[src/rtl/keypad_scan_fifo.sv]
// rtl/keypad_scan_fifo.sv - matrix keypad scanner with one-key debounce and buffered event FIFO
module keypad_scan_fifo #(
  parameter  int ROWS           = 4,
  parameter  int COLS           = 4,
  parameter  int SCAN_DIV       = 4,
  parameter  int DEBOUNCE_SCANS = 3,
  parameter  int FIFO_DEPTH     = 4,
  parameter  int REPORT_RELEASE = 1,
  localparam int CODE_W         = $clog2(ROWS*COLS),
  localparam int CNT_W          = $clog2(FIFO_DEPTH) + 1
) (
  input  logic              clk,
  input  logic              rst_n,
  output logic [COLS-1:0]   col,
  input  logic [ROWS-1:0]   fil,
  output logic [CODE_W-1:0] key_code,
  output logic              key_release,
  output logic              key_valid,
  input  logic              key_ready,
  output logic [CNT_W-1:0]  fifo_count,
  output logic              overflow,
  input  logic              overflow_clr
);

  localparam int ROW_W = (ROWS > 1) ? $clog2(ROWS) : 1;
  localparam int COL_W = $clog2(COLS);
  localparam int DW    = $clog2(SCAN_DIV);
  localparam int DB_W  = $clog2(DEBOUNCE_SCANS + 1);
  localparam int PTR_W = $clog2(FIFO_DEPTH);
  localparam logic [DW-1:0]    DWELL_MAX = DW'(SCAN_DIV - 1);
  localparam logic [COL_W-1:0] COL_MAX   = COL_W'(COLS - 1);
  localparam logic [CNT_W-1:0] FULL_CNT  = CNT_W'(FIFO_DEPTH);

  typedef enum logic [1:0] {IDLE, CONFIRM, HELD, RELEASE} state_t;

  logic [DW-1:0]     dwell;
  logic [COL_W-1:0]  col_idx;
  logic [ROWS-1:0]   fil_m;
  logic [ROWS-1:0]   fil_s;

  state_t            state;
  logic [DB_W-1:0]   db_cnt;
  logic [ROW_W-1:0]  cand_row;
  logic [COL_W-1:0]  cand_col;
  logic [CODE_W-1:0] cand_code;

  logic              sample;
  logic              at_cand;
  logic              cand_hi;
  logic              db_done;
  logic              any_row;
  logic [ROW_W-1:0]  low_row;
  logic [CODE_W-1:0] scan_code;

  logic              push;
  logic              push_rel;
  logic [CODE_W-1:0] push_code;

  logic [CODE_W:0]   mem [FIFO_DEPTH];
  logic [PTR_W-1:0]  wptr;
  logic [PTR_W-1:0]  rptr;
  logic              full;
  logic              pop;
  logic              wr;
  logic              drop;

  // Two-flop synchroniser for the asynchronous row inputs
  always_ff @(posedge clk or negedge rst_n) begin
    if (!rst_n) begin
      fil_m <= '0;
      fil_s <= '0;
    end else begin
      fil_m <= fil;
      fil_s <= fil_m;
    end
  end

  // Column dwell counter and one-hot strobe rotation
  always_ff @(posedge clk or negedge rst_n) begin
    if (!rst_n) begin
      dwell   <= '0;
      col_idx <= '0;
      col     <= COLS'(1);
    end else if (dwell == DWELL_MAX) begin
      dwell   <= '0;
      col     <= {col[COLS-2:0], col[COLS-1]};
      col_idx <= (col_idx == COL_MAX) ? '0 : col_idx + 1'b1;
    end else begin
      dwell <= dwell + 1'b1;
    end
  end

  // Sample-point decode and lowest-index active row
  always_comb begin
    sample    = (dwell == DWELL_MAX);
    at_cand   = sample && (col_idx == cand_col);
    cand_hi   = fil_s[cand_row];
    db_done   = (int'(db_cnt) + 1) >= DEBOUNCE_SCANS;
    any_row   = |fil_s;
    low_row   = '0;
    for (int i = ROWS - 1; i >= 0; i--) begin
      if (fil_s[i]) low_row = ROW_W'(i);
    end
    scan_code = CODE_W'(int'(low_row) * COLS + int'(col_idx));
  end

  // Event generation: the push lands on the same edge that completes debounce
  always_comb begin
    push      = 1'b0;
    push_rel  = 1'b0;
    push_code = cand_code;
    case (state)
      IDLE: begin
        if (sample && any_row && DEBOUNCE_SCANS == 1) begin
          push      = 1'b1;
          push_code = scan_code;
        end
      end
      CONFIRM: begin
        if (at_cand && cand_hi && db_done) push = 1'b1;
      end
      HELD: begin
        if (at_cand && !cand_hi && DEBOUNCE_SCANS == 1 && REPORT_RELEASE != 0) begin
          push     = 1'b1;
          push_rel = 1'b1;
        end
      end
      RELEASE: begin
        if (at_cand && !cand_hi && db_done && REPORT_RELEASE != 0) begin
          push     = 1'b1;
          push_rel = 1'b1;
        end
      end
      default: ;
    endcase
  end

  // Single-key tracker: confirm, hold, debounce the release
  always_ff @(posedge clk or negedge rst_n) begin
    if (!rst_n) begin
      state     <= IDLE;
      db_cnt    <= '0;
      cand_row  <= '0;
      cand_col  <= '0;
      cand_code <= '0;
    end else begin
      case (state)
        IDLE: begin
          if (sample && any_row) begin
            cand_row  <= low_row;
            cand_col  <= col_idx;
            cand_code <= scan_code;
            if (DEBOUNCE_SCANS == 1) begin
              db_cnt <= '0;
              state  <= HELD;
            end else begin
              db_cnt <= DB_W'(1);
              state  <= CONFIRM;
            end
          end
        end
        CONFIRM: begin
          if (at_cand) begin
            if (!cand_hi) begin
              db_cnt <= '0;
              state  <= IDLE;
            end else if (db_done) begin
              db_cnt <= '0;
              state  <= HELD;
            end else begin
              db_cnt <= db_cnt + 1'b1;
            end
          end
        end
        HELD: begin
          if (at_cand && !cand_hi) begin
            if (DEBOUNCE_SCANS == 1) begin
              db_cnt <= '0;
              state  <= IDLE;
            end else begin
              db_cnt <= DB_W'(1);
              state  <= RELEASE;
            end
          end
        end
        RELEASE: begin
          if (at_cand) begin
            if (cand_hi) begin
              db_cnt <= '0;
              state  <= HELD;
            end else if (db_done) begin
              db_cnt <= '0;
              state  <= IDLE;
            end else begin
              db_cnt <= db_cnt + 1'b1;
            end
          end
        end
        default: begin
          db_cnt <= '0;
          state  <= IDLE;
        end
      endcase
    end
  end

  assign full = (fifo_count == FULL_CNT);
  assign pop  = key_valid && key_ready;
  assign wr   = push && (!full || pop);
  assign drop = push && full && !pop;

  // Event FIFO storage and pointers; a full FIFO still accepts a push alongside a pop
  always_ff @(posedge clk or negedge rst_n) begin
    if (!rst_n) begin
      for (int i = 0; i < FIFO_DEPTH; i++) mem[i] <= '0;
      wptr       <= '0;
      rptr       <= '0;
      fifo_count <= '0;
    end else begin
      if (wr) begin
        mem[wptr] <= {push_rel, push_code};
        wptr      <= wptr + 1'b1;
      end
      if (pop) rptr <= rptr + 1'b1;
      case ({wr, pop})
        2'b10:   fifo_count <= fifo_count + 1'b1;
        2'b01:   fifo_count <= fifo_count - 1'b1;
        default: ;
      endcase
    end
  end

  // Sticky drop flag; a new drop wins over a same-cycle clear
  always_ff @(posedge clk or negedge rst_n) begin
    if (!rst_n) overflow <= 1'b0;
    else if (drop) overflow <= 1'b1;
    else if (overflow_clr) overflow <= 1'b0;
  end

  assign key_valid   = (fifo_count != '0);
  assign key_code    = mem[rptr][CODE_W-1:0];
  assign key_release = mem[rptr][CODE_W];

endmodule

[config.mk]
export PLATFORM = asap7
export DESIGN_NAME = keypad_scan_fifo
export DESIGN_NICKNAME = d
export VERILOG_FILES = /design/src/rtl/keypad_scan_fifo.sv
export SDC_FILE = /design/constraint.sdc
export NUM_CORES = 1
export LEC_CHECK = 0
export ABC_AREA = 1
export BUFFER_PORTS_ARGS = -buffer_cell BUFx2_ASAP7_75t_R
export CORE_UTILIZATION = 60
export CORNER = BC
export DETAILED_ROUTE_END_ITERATION = 7
export PLACE_DENSITY = 0.81
export SLEW_MARGIN = 20
export SYNTH_ARGS = -nofsm -noshare
export SYNTH_HDL_FRONTEND = slang
export SYNTH_SLANG_ARGS = --single-unit
[constraint.sdc]
# times in ps, capacitances in fF
create_clock -name clk -period 555 [get_ports clk]
set_clock_uncertainty 20 [all_clocks]
set_input_delay 27.75 -clock clk [delete_from_list [all_inputs] [get_ports clk]]
set_output_delay 27.75 -clock clk [all_outputs]
set_load 0.5 [all_outputs]
==> results of run 1 <==
[placed cells by master (no fill, tap or decap), drive strengths merged]
cell type  synthesis  routed
NOR2              29      29
OA21               1       1
AOI21              4       4
AO21              51      51
OAI22              2       2
AOI22              1       1
BUF               11      49
AND4               1       1
NOR3               1       1
OR4               12      12
DFFASRHQN         52      52
TIEHI              1      52
AND3               5       5
NAND3              6       6
NAND2             37      37
INV               44      45
OAI21              9       9
XNOR2              1       1
XOR2              10      10
AND2               7       7
[worst max path at each step]
stage	start	end	slack, ps	cells past startpoint
detailed placement	cand_row[0]	mem[13]	265	9
finish	cand_row[0]	mem[11]	256	9
global route	cand_row[0]	mem[13]	246	9
floorplan	cand_row[0]	mem[10]	315	11
CTS	cand_row[0]	mem[13]	256	9
global placement	cand_row[0]	mem[13]	271	9
[final cells by class]
type	instances	area (um^2)
sequential	52	19.7
fill	387	19.0
clock inverter	1	0.0875
tap	60	1.75
multi-input combinational	177	18.5
timing repair buffer	42	3.06
inverter	44	2.00
clock buffer	7	0.612
tie	52	2.27
[layer usage]
layer / share of wire / up-vias / GRT usage / routed length [um]
M1: - / 1033 / - / -
M5: 0.017 / 0 / 0.0167 / 11
M6: 0 / 0 / 0 / 0
M4: 0.088 / 18 / 0.0217 / 56
M3: 0.51 / 137 / 0.161 / 323
M2: 0.38 / 1436 / 0.178 / 244
M7: 0 / - / 0 / 0
[worst register-to-register path: stages, from the launching register on]
cell         delay [ps]
DFFASRHQNx1          78
INVx5                15
NOR2x1               15
NOR2x2               15
OAI21x1              21
AOI21x1              20
NAND2x2              30
NOR2x2               32
AO21x2               31
NAND2x2               9
[metrics by stage]
step                      cell area, um^2  power (uW)  instances
final                                48.0         452        435
after floorplan                      43.5         359        336
after CTS                            48.0         455        435
after global routing                 48.0         468        435
after detailed placement             45.7         386        406
after global placement               45.7         382        406
[report_power, final]
group          switching [uW]  internal [uW]
Combinational            99.8           94.8
Clock                    43.5           24.0
Sequential               42.2            148
[sequential cells by signal, indices dropped and copies added, names as in the netlist]
signal	flops
mem	20
col	4
fil_m	4
fil_s	4
fifo_count	3
cand_row	2
col_idx	2
db_cnt	2
dwell	2
rptr	2
state	2
wptr	2
cand_code	1
cand_col	1
overflow	1
[cell families after synthesis]
kind of cell / synth area share
and+or+nand+nor: 0.243
AOI/OAI and AO/OA: 0.162
buffers and inverters: 0.0735
DFF: 0.478
xor gates and xnor gates: 0.0428
other: 0.00106
==> results_dict.tcl, run 1 <==
set metrics [dict create \
    path_delay_family "simple AND/OR/NAND/NOR gates" \
    drt_wl_total_um 637 \
    h-tree-depth 2 \
    cts.path.max_buffers 2 \
    tritoncts "built" \
    finish.utilization 0.717 \
    dp_hpwl_um 461 \
    setup_slack_ps 256 \
    hold_ws_ps 3.45 \
    ant_nets 0 \
    clk_latency_ps 43 \
    max_slew_margin 0.440 \
    worstReg2RegEnd "mem[11]" \
    start_util 0.617 \
    cts_buffers 5 \
    yosys.area.top_type_share 0.478 \
    die_width_um 10.3 \
    num_vias 2624 \
    netlist_top_cells_count "52 x DFFASRHQNx1, 42 x INVx1, 40 x AO21x1, 28 x NAND2x1, 25 x NOR2x1" \
    synth_area_leader_cell "DFFASRHQNx1" \
    leakage_uw 0.0237 \
    cts_root_buffer "BUFx2" \
    pre_cts_ws_ps 265 \
    area_growth_pct 16.3 \
    crit_fanout 15 \
    power_density_nw_per_um2 9420 \
    clock_sinks 52 \
    gp_congestion 0.551 \
    rsz0062_at_grt "false" \
    timing.hold.worst.class "in2async" \
    ys_ff_latch 52 \
    wl_per_cell_um 1.46 \
    grt_max_degree 53 \
    period_minus_slack_ps 299 \
    yosysSeqAreaShare 0.478 \
    drtIter0Drc 61 \
    worst_pin_slew_ps 179 \
    status "finished clean" \
    cts_resized 0 \
    yosysUniqueCellTypes 27 \
    endpoint_kind "flip-flop" \
    drt-vias-per-instance 6.03 \
    slew_violations 0 \
    overflow 0 \
    std_cell_rows 30 \
    first_pass_iters 3 \
    cpPeakStageDelay_ps 78 \
    design.die.area_um2 106 \
    antenna_cells 0 \
    fp.dieH_um 10.3 \
    layout_worst_path_cycle_share 0.538 \
    grt_pass1_vias 2499 \
    synth_async_sr_flop_share 1.00 \
    finalSetupViolations 0 \
    crit_slowest_cell "DFFASRHQNx1" \
    postCtsHoldBufs 21 \
    critical_path.n_buffers_inverters 1 \
    globalRouteTotalUtil 0.0775 \
    worstReg2RegStart "cand_row[0]" \
    synth_most_common_cell "DFFASRHQNx1" \
    drive_gt1_frac 0.253 \
    synth-warning-count 1 \
    rrSetupSlack_ps 256 \
    max_freq_ghz 3.35 \
    worstPathArrival_ps 307 \
    synthFlopType "DFFASRHQNx1" \
    drc 0 \
    path_class "reg2reg" \
    clk_pin_slew_ps 33 \
    hold_viol_final 0 \
    port_buffers 21 \
    finalSetupTns_ps 0 \
    start_kind "flip-flop" \
    crit_required_ps 563 \
    rr_worst_depth 9 \
    peakVddDrop_mv 2.50 \
    synthTopCellsByArea "DFFASRHQNx1 48%, AO21x1 8.5%, NAND2x1 5.9%, NOR2x1 5.3%, INVx1 4.5%" \
    fin_nets 382 \
    grt_pass1_wl_mm 1.11 \
    avgSynthCellArea_um2 0.145 \
    syn_area_um2 41.3 \
    synthCells 285 \
    fp.coreArea_um2 66.9 \
    worstPathCellList "INVx5 -> NOR2x1 -> NOR2x2 -> OAI21x1 -> AOI21x1 -> NAND2x2 -> NOR2x2 -> AO21x2 -> NAND2x2" \
    cap_violations 0 \
    ios 22 \
    post-cts-setup-buffer-count 0 \
]
Power figures use the tool's default switching activity.
==> run 2: changes to the inputs <==
--- a/config.mk
+++ b/config.mk
@@ -7,10 +7,10 @@
 export LEC_CHECK = 0
 export ABC_AREA = 1
 export BUFFER_PORTS_ARGS = -buffer_cell BUFx2_ASAP7_75t_R
-export CORE_UTILIZATION = 60
+export CORE_UTILIZATION = 54
 export CORNER = BC
 export DETAILED_ROUTE_END_ITERATION = 7
-export PLACE_DENSITY = 0.81
+export PLACE_DENSITY = 0.77
 export SLEW_MARGIN = 20
 export SYNTH_ARGS = -nofsm -noshare
 export SYNTH_HDL_FRONTEND = slang
==> constraint.sdc (replaced) <==
# times in ps, capacitances in fF
create_clock -name clk -period 270 [get_ports clk]
set_clock_uncertainty 20 [all_clocks]
set_input_delay 13.5 -clock clk [delete_from_list [all_inputs] [get_ports clk]]
set_output_delay 13.5 -clock clk [all_outputs]
set_load 0.5 [all_outputs]
==> results_dict.tcl, run 2 (synthesis results as in run 1) <==
set metrics [dict create \
    design.die.area_um2 115 \
    ant_nets 0 \
    gp_congestion 0.548 \
    overflow 0 \
    status "finished clean" \
    cp-startpoint "cand_row[0]" \
    start_kind "flip-flop" \
    wl_per_cell_um 1.43 \
    ios 22 \
    drive_gt1_frac 0.298 \
    power_density_nw_per_um2 19400 \
    multi_input_area_um2 18.5 \
    cts_buffers 5 \
    area_growth_pct 21.8 \
    timing.hold.worst.class "in2async" \
    drt_wl_total_um 663 \
    h-tree-depth 2 \
    rsz0062_at_grt "false" \
    num_vias 2693 \
    drt-vias-per-instance 5.82 \
    cts_root_buffer "BUFx2" \
    start_util 0.549 \
    dp_hpwl_um 472 \
    seqCellArea_um2 19.7 \
    layout_commonest_cell "BUFx2" \
    drc 0 \
    antenna_cells 0 \
    fp.dieH_um 10.7 \
    hold_viol_final 0 \
    first_pass_iters 4 \
    die_width_um 10.7 \
    nFillCells 414 \
    worstReg2RegStart "cand_row[0]" \
    layout_common_cells "59 x BUFx2, 52 x DFFASRHQNx1, 52 x TIEHIx1" \
    drtIter0Drc 55 \
    grt_pass1_wl_mm 1.15 \
    leakage_uw 0.0254 \
    crit_required_ps 281 \
    cap_violations 0 \
    max_freq_ghz 3.97 \
    largest_register_ffs 20 \
    grt_max_degree 36 \
    finish.utilization 0.669 \
    port_buffers 21 \
    peakVddDrop_mv 5.36 \
    globalRouteTotalUtil 0.0776 \
    crit_fanout 13 \
    std_cell_rows 32 \
    worstPathArrival_ps 263 \
    cts.path.max_buffers 2 \
    top_register "mem" \
    max_slew_margin 0.646 \
    finalSetupTns_ps 0 \
    slew_violations 0 \
    fp.coreArea_um2 75.1 \
    fin_nets 406 \
    clock_sinks 52 \
    clk_pin_slew_ps 41 \
    worst_pin_slew_ps 113 \
    period_minus_slack_ps 252 \
    endpoint_kind "flip-flop" \
    path_class "reg2reg" \
    tritoncts "built" \
    clk_latency_ps 45 \
    layout_worst_path_cycle_share 0.934 \
    grt_pass1_vias 2600 \
    finalSetupViolations 0 \
]
[run 2: routing by layer]
layer / share of wire / GRT usage / wire length (um) / vias up
M2: 0.37 / 0.163 / 247 / 1483
M3: 0.53 / 0.169 / 352 / 103
M1: - / - / - / 1081
M7: 0 / 0 / 0 / -
M5: 0.033 / 0.0239 / 22 / 0
M4: 0.062 / 0.0219 / 41 / 26
M6: 0 / 0 / 0 / 0
[run 2: layout make-up]
type | count | area share
sequential | 52 | 0.392
multi-input combinational | 177 | 0.367
timing repair buffer | 66 | 0.100
tie | 52 | 0.0452
inverter | 44 | 0.0397
tap | 64 | 0.0371
clock inverter | 3 | 0.0107
clock buffer | 5 | 0.00725
[run 2: timing repair]
item,4_1_cts,5_1_grt
hold buffers,33,0
hold endpoints to repair,45,0
setup endpoints to repair,0,15
setup buffers,0,2
gates resized for setup,0,0
[run 2: stage by stage]
stage / area [um^2] / std cells / total power (uW) / worst slack, ps / hold WS (ps)
finish: 50.3 / 463 / 973 / 17.8 / 2.79
global route: 50.3 / 463 / 1010 / 11.2 / 0.669
CTS: 50.0 / 461 / 967 / 5.56 / 2.37
detailed placement: 46.7 / 420 / 817 / 13.5 / -5.37
global placement: 46.7 / 420 / 812 / 16.6 / -5.40
floorplan: 43.5 / 336 / 738 / 29.9 / -32.3
[run 2: worst paths after layout]
kind	to	slack, ps	depth (start not counted)
setup / recovery	mem[11]	18	10
hold / removal	fil_s[1]	3	6
setup reg to reg	mem[11]	18	10
hold reg to reg	fil_s[2]	10	1
max in group asynchronous	col[0]	169	5
min in group clk	fil_m[3]	3	6
[run 2: critical path, cell delays in order (launching register included)]
cell	delay, ps
DFFASRHQNx1	48
BUFx6f	17
INVx5	7
NOR2x1	11
NOR2x2	14
OAI21x1	20
AOI21x1	20
NAND2x2	17
NOR2x2	22
AO21x2	28
NAND2x2	9
[run 2: power by group]
group | internal (uW) | leakage (uW) | switching (uW)
combinational | 226 | 0.0188 | 258
clock | 37.2 | 0.000480 | 107
sequential | 303 | 0.00612 | 42.1
total | 567 | 0.0254 | 406
